### src/rtl/fp_pkg.sv
// Shared single-precision field layout, format constants and divider state encoding.
package fp_pkg;
    localparam int EXP_W = 8;
    localparam int MAN_W = 23;
    localparam int BIAS  = 127;

    localparam int SIGN   = 31;
    localparam int EXP_HI = 30;
    localparam int EXP_LO = 23;
    localparam int MAN_HI = 22;
    localparam int MAN_LO = 0;

    typedef struct packed {
        logic             sign;
        logic [EXP_W-1:0] exp;
        logic [MAN_W-1:0] man;
    } fp32_t;

    typedef enum logic [1:0] {IDLE, DIV, RND, DONE} state_t;

    function automatic logic [31:0] fp_pack(input logic s, input logic [EXP_W-1:0] e,
                                            input logic [MAN_W-1:0] m);
        return {s, e, m};
    endfunction
endpackage

### src/rtl/fp_div_if.sv
// Operand/result valid-ready bundle between the divider and its producer/consumer.
interface fp_div_if;
    logic        in_valid;
    logic        in_ready;
    logic [31:0] a;
    logic [31:0] b;
    logic        out_valid;
    logic        out_ready;
    logic [31:0] y;
    logic        div_by_zero;

    modport master (output in_valid, a, b, out_ready,
                    input  in_ready, out_valid, y, div_by_zero);
    modport slave  (input  in_valid, a, b, out_ready,
                    output in_ready, out_valid, y, div_by_zero);
endinterface

### src/rtl/fp_mant_divider.sv
// One restoring division step: subtract the divisor when it fits, emit the quotient bit, shift.
module fp_mant_divider
    import fp_pkg::*;
(
    input  logic [MAN_W+1:0] rem,
    input  logic [MAN_W:0]   mb,
    output logic [MAN_W+1:0] next_rem,
    output logic             q_bit
);
    logic [MAN_W+1:0] diff;

    always_comb begin
        q_bit    = (rem >= {1'b0, mb});
        diff     = q_bit ? (rem - {1'b0, mb}) : rem;
        next_rem = diff << 1;
    end
endmodule

### src/rtl/fp_div.sv
// Iterative single-precision divider; 28 cycles accept-to-valid for normal operands, 1 for zeros.
// One operation in flight: in_ready is low until the result has been taken by the consumer.
module fp_div
    import fp_pkg::*;
(
    input  logic    clk,
    input  logic    rst,
    fp_div_if.slave bus
);
    state_t               state;
    logic [4:0]           cnt;
    logic [MAN_W+1:0]     rem;
    logic [MAN_W:0]       mb;
    logic [MAN_W+1:0]     q;
    logic signed [9:0]    e;
    logic                 sgn;

    logic                 in_ready_r;
    logic                 out_valid_r;
    logic [31:0]          y_r;
    logic                 dbz_r;

    assign bus.in_ready    = in_ready_r;
    assign bus.out_valid   = out_valid_r;
    assign bus.y           = y_r;
    assign bus.div_by_zero = dbz_r;

    // Operand decode and setup for the accept cycle
    fp32_t             fa, fb;
    logic              a_zero, b_zero, s_c, shift;
    logic [MAN_W:0]    ma_c, mb_c;
    logic signed [9:0] e_c;

    always_comb begin
        fa     = bus.a;
        fb     = bus.b;
        a_zero = (fa.exp == '0);
        b_zero = (fb.exp == '0);
        s_c    = fa.sign ^ fb.sign;
        ma_c   = {1'b1, fa.man};
        mb_c   = {1'b1, fb.man};
        shift  = (ma_c < mb_c);
        e_c    = {2'b00, fa.exp} - {2'b00, fb.exp} + 10'(BIAS) - {9'd0, shift};
    end

    logic [MAN_W+1:0] next_rem;
    logic             q_bit;

    fp_mant_divider u_step (
        .rem      (rem),
        .mb       (mb),
        .next_rem (next_rem),
        .q_bit    (q_bit)
    );

    // The integer quotient bit is always 1 and falls off the top of q; q[1]=G, q[0]=R.
    logic [MAN_W-1:0]  frac, man_r;
    logic              sticky, inc, carry;
    logic signed [9:0] e_r;
    logic [31:0]       res;

    always_comb begin
        frac   = q[MAN_W+1:2];
        sticky = |rem;
        inc    = q[1] & (q[0] | sticky | q[2]);
        carry  = inc & (&frac);
        man_r  = frac + MAN_W'(inc);
        e_r    = e + {9'd0, carry};
        if (e_r >= $signed(10'd255))
            res = fp_pack(sgn, '1, '0);
        else if (e_r <= $signed(10'd0))
            res = fp_pack(sgn, '0, '0);
        else
            res = fp_pack(sgn, e_r[EXP_W-1:0], man_r);
    end

    always_ff @(posedge clk or posedge rst) begin
        if (rst) begin
            state       <= IDLE;
            cnt         <= '0;
            rem         <= '0;
            mb          <= '0;
            q           <= '0;
            e           <= '0;
            sgn         <= 1'b0;
            in_ready_r  <= 1'b1;
            out_valid_r <= 1'b0;
            y_r         <= '0;
            dbz_r       <= 1'b0;
        end else begin
            case (state)
                IDLE: begin
                    if (bus.in_valid) begin
                        in_ready_r <= 1'b0;
                        sgn        <= s_c;
                        dbz_r      <= b_zero;
                        if (a_zero || b_zero) begin
                            y_r         <= b_zero ? fp_pack(s_c, '1, '0) : fp_pack(s_c, '0, '0);
                            out_valid_r <= 1'b1;
                            state       <= DONE;
                        end else begin
                            mb    <= mb_c;
                            rem   <= shift ? {ma_c, 1'b0} : {1'b0, ma_c};
                            e     <= e_c;
                            q     <= '0;
                            cnt   <= 5'd25;
                            state <= DIV;
                        end
                    end
                end
                DIV: begin
                    rem <= next_rem;
                    q   <= {q[MAN_W:0], q_bit};
                    if (cnt == 5'd0)
                        state <= RND;
                    else
                        cnt <= cnt - 5'd1;
                end
                RND: begin
                    y_r         <= res;
                    out_valid_r <= 1'b1;
                    state       <= DONE;
                end
                DONE: begin
                    if (bus.out_ready) begin
                        out_valid_r <= 1'b0;
                        in_ready_r  <= 1'b1;
                        state       <= IDLE;
                    end
                end
                default: state <= IDLE;
            endcase
        end
    end
endmodule
### src/flat_wrapper.sv
// flat-port wrapper written by rule: the top's interface ports become plain ports
module fp_div_flat import fp_pkg::*;
  (clk, rst, bus_in_valid, bus_a, bus_b, bus_out_ready, bus_in_ready, bus_out_valid, bus_y, bus_div_by_zero);
  fp_div_if bus_i ();
  input  logic clk;
  input  logic rst;
  input wire logic [$bits(bus_i.in_valid)-1:0] bus_in_valid;
  input wire logic [$bits(bus_i.a)-1:0] bus_a;
  input wire logic [$bits(bus_i.b)-1:0] bus_b;
  input wire logic [$bits(bus_i.out_ready)-1:0] bus_out_ready;
  output wire logic [$bits(bus_i.in_ready)-1:0] bus_in_ready;
  output wire logic [$bits(bus_i.out_valid)-1:0] bus_out_valid;
  output wire logic [$bits(bus_i.y)-1:0] bus_y;
  output wire logic [$bits(bus_i.div_by_zero)-1:0] bus_div_by_zero;
  assign bus_i.in_valid = bus_in_valid;
  assign bus_i.a = bus_a;
  assign bus_i.b = bus_b;
  assign bus_i.out_ready = bus_out_ready;
  assign bus_in_ready = bus_i.in_ready;
  assign bus_out_valid = bus_i.out_valid;
  assign bus_y = bus_i.y;
  assign bus_div_by_zero = bus_i.div_by_zero;
  fp_div u_core (.clk(clk), .rst(rst), .bus(bus_i));
endmodule
### config.mk
export PLATFORM = asap7
export DESIGN_NAME = fp_div_flat
export DESIGN_NICKNAME = d
export VERILOG_FILES = /design/src/rtl/fp_pkg.sv /design/src/rtl/fp_div_if.sv /design/src/rtl/fp_mant_divider.sv /design/src/rtl/fp_div.sv /design/src/flat_wrapper.sv
export SDC_FILE = /design/constraint.sdc
export NUM_CORES = 1
export LEC_CHECK = 0
export BUFFER_PORTS_ARGS = -buffer_cell BUFx4_ASAP7_75t_R
export CAP_MARGIN = 10
export CORE_UTILIZATION = 40
export CORNER = BC
export CTS_BUF_LIST = BUFx8_ASAP7_75t_R
export CTS_CLUSTER_DIAMETER = 5
export CTS_CLUSTER_SIZE = 40
export DETAILED_ROUTE_END_ITERATION = 6
export GPL_ROUTABILITY_DRIVEN = 1
export PLACE_DENSITY = 0.61
export SLEW_MARGIN = 20
export SYNTH_ARGS = -nofsm -noshare
export SYNTH_HDL_FRONTEND = slang
export SYNTH_SLANG_ARGS = --single-unit
### constraint.sdc
# times in ps, capacitances in fF
create_clock -name clk -period 370 [get_ports clk]
set_input_delay 37 -clock clk [delete_from_list [all_inputs] [get_ports clk]]
set_output_delay 37 -clock clk [all_outputs]
set_load 5 [all_outputs]
==> flow_metrics.py, run 1 <==
metrics = {
    "critical_path": {
        "cp_common_cell": "AO21x1",
        "crit_chain": "INVx1, AND2x2, FAx1, INVx1, FAx1, MAJx2, MAJx2, AO21x1, AO21x1, AO21x1, OA21x2, AND2x2, XNOR2x2, AO221x1",
        "slowest_delay_ps": 43,
        "worst_setup_path_end_kind": "flip-flop",
        "arrival_ps": 392,
        "cp.required_ps": 403,
        "criticalPathCategory": "flip-flop to flip-flop",
        "critPathSlowestCell": "OA21x2",
        "crit_fanout": 24,
        "reg2reg_slack_ps": 12,
        "cp-start-kind": "flip-flop",
    },
    "clock_network": {
        "cts_buffer_depth": 2,
        "post_cts_resized": 0,
        "htree_levels": 4,
        "hold_buffers": 0,
        "clkTransAtPathRegs_ps": 14,
        "cts_tree": "done",
        "cts.sinks": 127,
        "numCtsBuffers": 17,
        "worstSkewPairLatency_ps": 49,
        "cts-root-buf": "BUFx8",
        "postCtsSetupBuffers": 0,
    },
    "synthesis": {
        "postSynthCellCount": 1005,
        "synthTopCellsByArea": "DFFASRHQNx1 (36%), XNOR2x2 (8.8%), INVx1 (4.4%)",
        "ys_types": 40,
        "synthesis.area_um2": 135,
        "synth-seq-area-share_pct": 35.6,
        "synthFlopType": "DFFASRHQNx1",
        "synth_top_cell_by_area": "DFFASRHQNx1",
        "syn_avg_cell_area_um2": 0.135,
        "ys_ff_latch": 127,
        "async_flop_share_pct": 100,
        "yosysWarnings": 1,
        "yosys.area.top_type_share_pct": 35.6,
    },
    "drt": {
        "via_per_inst": 7.38,
        "drt_iter0_drc": 288,
        "routed_wl_mm": 3.03,
        "num_vias": 10200,
        "ant_nets": 0,
        "drc_errors": 0,
        "wire_per_inst_um": 2.20,
        "dr.pass1.iters": 4,
    },
    "floorplan": {
        "initial_core_util_pct": 40.8,
        "die_area_um2": 415,
        "fp.dieW_um": 20.4,
        "num_io_pins": 103,
        "die_h_um": 20.4,
        "core_area_um2": 331,
        "fp-row-count": 67,
    },
    "layout": {
        "drive_above_1_share_pct": 35.0,
        "num_antenna_cells": 0,
        "synthToLayoutAreaGrowth_pct": 18.0,
        "finish.net_count": 1303,
    },
    "global_routing": {
        "grt_pass1_wl_mm": 4.78,
        "gr-total-overflow": 0,
        "first_global_vias": 9269,
        "track_usage_pct": 9.01,
        "grt_max_degree": 37,
    },
    "pwr": {
        "p_leak_nw": 88.7,
        "vdd_drop_max_mv": 6.71,
        "combPwrFrac_pct": 61.7,
        "pwr-share-seq_pct": 25.3,
        "p_sw_share_pct": 41.2,
        "pwr-share-clk_pct": 13.0,
        "p_per_area_nw_per_um2": 24400,
        "p_int_mw": 2.29,
        "power.switching_mw": 1.60,
    },
    "sta": {
        "drv_slew": 0,
        "worst_pin_slew_ps": 128,
        "setup-violations-final": 0,
        "fin_setup_tns_ps": 0,
        "rsz0062_at_grt": "no",
        "finalHoldViolations": 0,
        "finalClockSkew_ps": 4.03,
        "slew_headroom_pct": 60.1,
        "finalCritPeriodShare_pct": 96.9,
        "timing.final.crit_period_ps": 358,
        "fmax_ghz": 2.79,
        "setup_slack_ps": 11.6,
    },
    "placed_design": {
        "dp_slack_ps": 20.0,
        "gp_congestion": 0.575,
        "portBuffers": 102,
        "post-dp-hpwl_mm": 2.24,
    },
    "status": {
        "status": "finished clean",
    },
    "job": {
        "maxCapViolCount": 0,
    },
    "worst_hold_path": {
        "hp-class": "input pin to async pin",
    },
}
[kinds of logic after synthesis]
logic type,count (synthesis),share of synthesized area [%]
buffers and inverters,188,7.34
DFF,127,35.6
and+or+nand+nor,285,19.2
other,1,0.0324
xor gates and xnor gates,95,11.3
adders and majority gates,27,2.84
AOI/OAI and AO/OA,282,23.7
[power by group through the flow]
stage | clock (mW) | sequential [mW] | combinational, mW
after CTS | 0.511 | 0.986 | 2.40
after detailed placement | 0 | 0.997 | 2.39
final | 0.505 | 0.986 | 2.40
after floorplan | 0 | 0.939 | 2.16
after global placement | 0 | 0.997 | 2.38
after global routing | 0.528 | 1.00 | 2.50
[final cells by class]
cell class	instances	area, um2
timing repair buffer	133	13.2
multi-input combinational	689	77.1
tie	127	5.55
fill	1752	172
clock inverter	14	2.52
inverter	136	5.98
sequential	127	48.1
tap	134	3.91
clock buffer	18	3.15
[state kept, by name, indices dropped and copies added, names as in the netlist]
register,count
u_core.bus.y,32
u_core.state,2
u_core.bus.in_ready,1
u_core.bus.out_valid,1
u_core.sgn,1
u_core.e,10
u_core.rem,25
u_core.cnt,5
u_core.bus.div_by_zero,1
u_core.q,25
u_core.mb,24
[critical path: cells and delay by family (launching register included)]
kind	cells	cell delay, ps
compound gates	5	116
xor+xnor	1	20
fa+ha+maj	4	87
buf+inv	2	27
flops	1	39
simple gates	2	47
[per-layer routing]
layer / vias to the layer above / GRT usage (%) / wire length (um) / part of all wire (%)
M7: - / 0 / 0 / 0
M6: 0 / 0 / 0 / 0
M5: 0 / 1.97 / 67 / 2.2
M4: 70 / 2.07 / 224 / 7.4
M3: 458 / 17.9 / 1470 / 48
M2: 5822 / 22.0 / 1270 / 42
M1: 3819 / - / - / -
[cell usage after synthesis (13+ instances only)]
cell type	instances
OAI21x1	39
BUFx2	47
OA211x2	21
XOR2x2	21
DFFASRHQNx1	127
AO21x1	64
OA21x2	49
AO221x1	15
NOR2x1	16
AO32x1	32
NAND2x1	61
OR2x2	13
INVx1	136
AND4x1	18
AO22x1	15
XNOR2x2	74
AND3x1	40
OR3x1	63
MAJx2	23
AND2x2	51
AOI21x1	17
[stage by stage]
step	instance area (um2)	hold slack [ps]	util, %	cells	total power, mW
final	160	6.42	48.2	1378	3.89
after floorplan	141	36.9	-	1131	3.10
after detailed placement	154	39.5	46.5	1346	3.39
after global routing	160	4.12	48.2	1378	4.03
after global placement	154	39.4	46.5	1346	3.38
after CTS	160	5.31	48.2	1378	3.89
[path summary, 6_finish.rpt]
check / start / to / depth (start not counted)
max in group asynchronous: rst / u_core.bus.y[20] / 3
worst max register to register: u_core.mb[0] / u_core.rem[17] / 14
min in group clk: bus_b[9] / u_core.mb[9] / 2
worst max-delay path: u_core.mb[0] / u_core.rem[17] / 14
worst min register to register: u_core.bus.out_valid / u_core.bus.out_valid / 1
worst min-delay path: rst / u_core.mb[19] / 2
[cell usage in the layout (no fill, tap or decap), types with 2 or more instances in the layout]
| cell | n |
|---|---|
| NOR2x1 | 16 |
| AND5x1 | 4 |
| AO21x1 | 64 |
| AOI21x1 | 17 |
| AND3x1 | 40 |
| NAND2x1 | 61 |
| OR2x2 | 13 |
| NOR3x1 | 3 |
| AO221x1 | 15 |
| AND2x2 | 51 |
| DFFASRHQNx1 | 127 |
| AOI22x1 | 5 |
| CKINVDCx6p67 | 3 |
| CKINVDCx5p33 | 2 |
| FAx1 | 4 |
| AO22x1 | 15 |
| XOR2x2 | 21 |
| AOI211x1 | 3 |
| TIEHIx1 | 127 |
| AO32x1 | 32 |
| INVx5 | 6 |
| OR4x1 | 11 |
| OAI21x1 | 39 |
| BUFx8 | 18 |
| INVx3 | 2 |
| AO32x2 | 10 |
| BUFx3 | 30 |
| OA21x2 | 49 |
| AND4x1 | 18 |
| INVx1 | 135 |
| AOI221x1 | 2 |
| XNOR2x2 | 74 |
| OA211x2 | 21 |
| OAI22x1 | 4 |
| OA22x2 | 3 |
| BUFx4 | 102 |
| MAJx2 | 23 |
| OR3x1 | 63 |
| OR5x1 | 3 |
(Power assumes the default switching activity.)
==> run 2: changes to the inputs <==
Settings changed: PLACE_DENSITY 0.61 to 0.59.
Clock period 370 ps to 440 ps, I/O delays scaled along.
==> flow_metrics.py, run 2 (same netlist as run 1, synthesis figures left out) <==
metrics = {
    "layout": {
        "final_cells": 1359,
        "drive_above_1_share_pct": 34.0,
        "num_antenna_cells": 0,
        "finish.net_count": 1286,
        "fillerInstances": 1792,
        "final_cell_mix": "INVx1 (135), DFFASRHQNx1 (127), TIEHIx1 (127)",
        "synthToLayoutAreaGrowth_pct": 16.2,
        "stdcell_area_um2": 157,
        "final_common_cell": "INVx1",
        "largest_register_ffs": 32,
    },
    "clock_network": {
        "cts-root-buf": "BUFx8",
        "post_cts_resized": 0,
        "cts.sinks": 127,
        "cts_tree": "done",
        "worstSkewPairLatency_ps": 49,
        "hold_buffers": 0,
        "postCtsSetupBuffers": 0,
        "htree_levels": 4,
        "clkTransAtPathRegs_ps": 14,
        "cts_buffer_depth": 2,
        "numCtsBuffers": 17,
    },
    "critical_path": {
        "crit_fanout": 31,
        "worst_setup_path_end_kind": "flip-flop",
        "cp-start-kind": "flip-flop",
        "cp.required_ps": 472,
        "criticalPathCategory": "flip-flop to flip-flop",
        "arrival_ps": 412,
        "reg2reg_slack_ps": 60,
    },
    "placed_design": {
        "post-dp-hpwl_mm": 2.24,
        "postPlaceCellArea_um2": 153,
        "post-place-cells": 1329,
        "portBuffers": 102,
        "dp_slack_ps": 64.7,
        "gp_congestion": 0.574,
    },
    "sta": {
        "fin_setup_tns_ps": 0,
        "fmax_ghz": 2.63,
        "drv_slew": 0,
        "finalHoldViolations": 0,
        "timing.final.crit_period_ps": 380,
        "rsz0062_at_grt": "no",
        "setup-violations-final": 0,
        "worst_pin_slew_ps": 103,
        "finalCritPeriodShare_pct": 86.5,
        "setup_slack_ps": 59.5,
        "slew_headroom_pct": 67.7,
        "finalClockSkew_ps": 3.98,
    },
    "pwr": {
        "p_per_area_nw_per_um2": 20400,
        "pwr-share-clk_pct": 11.9,
        "p_int_mw": 1.88,
        "vdd_drop_max_mv": 5.56,
        "p_sw_share_pct": 41.3,
        "p_leak_nw": 87.0,
        "pwr-share-seq_pct": 26.2,
        "power_mw": 3.20,
        "combPwrFrac_pct": 61.8,
        "power.switching_mw": 1.32,
    },
    "floorplan": {
        "core_area_um2": 331,
        "fp-row-count": 67,
        "num_io_pins": 103,
        "die_area_um2": 415,
        "die_h_um": 20.4,
        "initial_core_util_pct": 40.8,
        "fp.dieW_um": 20.4,
    },
    "drt": {
        "dr_wl_m4_um": 223,
        "num_vias": 10000,
        "drt_iter0_drc": 287,
        "drc_errors": 0,
        "dr.pass1.iters": 4,
        "wire_per_inst_um": 2.23,
        "via_per_inst": 7.39,
        "routed_wl_mm": 3.03,
        "wl_m3_mm": 1.46,
        "wl_m2_mm": 1.28,
        "ant_nets": 0,
    },
    "status": {
        "status": "finished clean",
    },
    "global_routing": {
        "first_global_vias": 9213,
        "track_usage_pct": 9.02,
        "grt_pass1_wl_mm": 4.78,
        "gr-total-overflow": 0,
        "grt_max_degree": 44,
    },
    "job": {
        "maxCapViolCount": 0,
    },
    "worst_hold_path": {
        "hp-class": "input pin to async pin",
    },
}
==> run 2: worst paths after layout <==
kind / startpoint / end / depth (start not counted)
min in group clk: bus_b[5] / u_core.mb[5] / 2
worst min-delay path: rst / u_core.mb[17] / 2
max in group asynchronous: rst / u_core.rem[9] / 5
worst max-delay path: u_core.rem[1] / u_core.rem[9] / 12
worst min register to register: u_core.q[0] / u_core.q[1] / 1
worst max register to register: u_core.rem[1] / u_core.rem[9] / 12
==> run 2: power by group through the flow <==
| stage | sequential, mW | combinational, mW | clock [mW] |
|---|---|---|---|
| 2_1_floorplan | 0.790 | 1.81 | 0 |
| 3_3_place_gp | 0.847 | 1.97 | 0 |
| 3_5_place_dp | 0.847 | 1.98 | 0 |
| 4_1_cts | 0.839 | 1.98 | 0.386 |
| 5_1_grt | 0.853 | 2.06 | 0.401 |
| 6_report | 0.839 | 1.98 | 0.382 |
==> run 2: through the flow <==
stage               utilization [%]  hold slack (ps)
floorplan                         -             36.9
global placement               46.0             38.4
detailed placement             46.2             38.9
CTS                            47.5             6.30
global route                   47.5             4.81
finish                         47.5             7.84
==> run 2: worst max-delay path: stages, from the launching register on <==
cell	delay, ps
DFFASRHQNx1	57
FAx1	28
INVx1	15
FAx1	22
MAJx2	26
MAJx2	22
AO21x1	27
AO21x1	20
AO21x1	21
OA21x2	49
AND2x2	31
XNOR2x2	20
AO221x1	17
==> run 2: final cells by class <==
type	count	area, um2	area share [%]
flip-flops and latches	127	48.1	30.6
inverters	136	5.98	3.80
clock buffers	17	2.97	1.89
clock inverters	13	1.30	0.826
well taps	134	3.91	2.49
tie cells	127	5.55	3.53
multi-input cells	689	77.1	49.0
repair buffers	116	12.2	7.78
==> run 2: layer usage <==
metal,part of all wire (%),GRT usage (%),up-vias
M1,-,-,3784
M4,7.4,2.14,69
M6,0,0,0
M5,2.1,1.79,0
M2,42,22.0,5701
M7,0,0,-
M3,48,18.0,495
==> run 3: changes to the inputs <==
Settings changed: GPL_TIMING_DRIVEN set to 0.
==> flow_metrics.py, run 3 (same netlist as run 1, synthesis figures left out) <==
metrics = {
    "status": {
        "status": "finished clean",
    },
    "sta": {
        "drv_slew": 0,
        "finalCritPeriodShare_pct": 84.4,
        "worst_pin_slew_ps": 110,
        "setup-violations-final": 0,
        "fin_setup_tns_ps": 0,
        "timing.final.crit_period_ps": 372,
        "fmax_ghz": 2.69,
        "finalHoldViolations": 0,
        "slew_headroom_pct": 65.5,
        "rsz0062_at_grt": "no",
        "finalClockSkew_ps": 4.10,
    },
    "floorplan": {
        "fp.dieW_um": 20.4,
        "num_io_pins": 103,
        "initial_core_util_pct": 40.8,
        "core_area_um2": 331,
        "die_area_um2": 415,
        "die_h_um": 20.4,
        "fp-row-count": 67,
    },
    "clock_network": {
        "post_cts_resized": 0,
        "worstSkewPairLatency_ps": 49,
        "numCtsBuffers": 17,
        "cts_tree": "done",
        "cts_buffer_depth": 2,
        "clkTransAtPathRegs_ps": 14,
        "hold_buffers": 0,
        "htree_levels": 4,
        "cts.sinks": 127,
        "postCtsSetupBuffers": 0,
        "cts-root-buf": "BUFx8",
    },
    "global_routing": {
        "track_usage_pct": 9.78,
        "gr-total-overflow": 0,
        "first_global_vias": 9404,
        "grt_max_degree": 50,
        "grt_pass1_wl_mm": 5.08,
    },
    "drt": {
        "drc_errors": 0,
        "num_vias": 10300,
        "wire_per_inst_um": 2.34,
        "wl_m3_mm": 1.59,
        "wl_m2_mm": 1.39,
        "ant_nets": 0,
        "drt_iter0_drc": 248,
        "dr.pass1.iters": 4,
        "routed_wl_mm": 3.28,
        "via_per_inst": 7.39,
        "dr_wl_m4_um": 237,
    },
    "pwr": {
        "p_leak_nw": 89.2,
        "vdd_drop_max_mv": 4.94,
        "power_mw": 3.28,
        "p_per_area_nw_per_um2": 20500,
    },
    "placed_design": {
        "gp_congestion": 0.569,
        "portBuffers": 102,
        "postPlaceCellArea_um2": 156,
        "post-dp-hpwl_mm": 2.53,
    },
    "critical_path": {
        "worst_setup_path_end_kind": "flip-flop",
        "arrival_ps": 405,
        "cp.required_ps": 473,
        "crit_fanout": 10,
        "cp-start-kind": "flip-flop",
        "criticalPathCategory": "flip-flop to flip-flop",
    },
    "job": {
        "maxCapViolCount": 0,
    },
    "layout": {
        "final_cell_mix": "INVx1 (136), DFFASRHQNx1 (127), TIEHIx1 (127)",
        "num_antenna_cells": 0,
        "finish.net_count": 1326,
        "stdcell_area_um2": 160,
        "fillerInstances": 1804,
        "largest_register_ffs": 32,
        "synthToLayoutAreaGrowth_pct": 18.4,
        "final_common_cell": "INVx1",
        "drive_above_1_share_pct": 36.0,
    },
    "worst_hold_path": {
        "hp-class": "input pin to async pin",
    },
}
run 3: cell types whose count changed in the layout (fill, tap and decap cells not counted):
cell	delta
BUFx2	+47
BUFx3	-7
INVx1	+1
run 3: where the power goes:
group | total (mW) | internal [mW] | switching [mW]
clock | 0.385 | 0.191 | 0.194
sequential | 0.811 | 0.614 | 0.198
combinational | 2.08 | 1.11 | 0.967
run 3: stage by stage:
stage          setup WS, ps  hold WS, ps  instances  utilization, %
3_3_place_gp          -65.0         38.6       1367            46.8
2_1_floorplan          65.4         36.9       1131               -
6_report               68.5         12.4       1400            48.3
3_5_place_dp           73.1         38.5       1369            47.0
5_1_grt                53.0         12.1       1400            48.3
4_1_cts                68.1         12.5       1400            48.3
run 3: final timing paths:
kind / cells past startpoint / startpoint / end / slack, ps
min in group clk: 2 / bus_b[0] / u_core.mb[0] / 15
max reg2reg: 15 / u_core.mb[0] / u_core.rem[4] / 68
min reg2reg: 1 / u_core.cnt[2] / u_core.cnt[2] / 39
min: 2 / rst / u_core.mb[18] / 12
max: 15 / u_core.mb[0] / u_core.rem[4] / 68
max in group asynchronous: 3 / rst / u_core.bus.in_ready / 322
run 3: critical path: stages (launching register included):
cell	delay [ps]
DFFASRHQNx1	39
INVx1	12
AND2x2	18
FAx1	17
INVx1	15
FAx1	22
MAJx2	26
MAJx2	22
AO21x1	28
AO21x1	22
AO21x1	21
OA21x2	23
BUFx2	25
AND2x2	22
XNOR2x2	20
AO221x1	18
run 3: metal layers:
metal | GRT usage [%] | vias to the layer above | share of wire [%]
M6 | 0 | 0 | 0
M3 | 19.6 | 507 | 48
M7 | 0 | - | 0
M2 | 24.0 | 5899 | 42
M4 | 2.10 | 78 | 7.2
M5 | 1.87 | 0 | 2.1
M1 | - | 3864 | -
run 3: cell type report:
class	instances	area, um2	share of cell area [%]
inverter	136	5.98	3.74
sequential	127	48.1	30.1
buffer	52	3.98	2.49
clock buffer	17	2.97	1.86
clock inverter	14	1.34	0.838
multi-input combinational	689	77.1	48.2
tie	127	5.55	3.47
tap	134	3.91	2.44
timing repair buffer	104	11.1	6.91
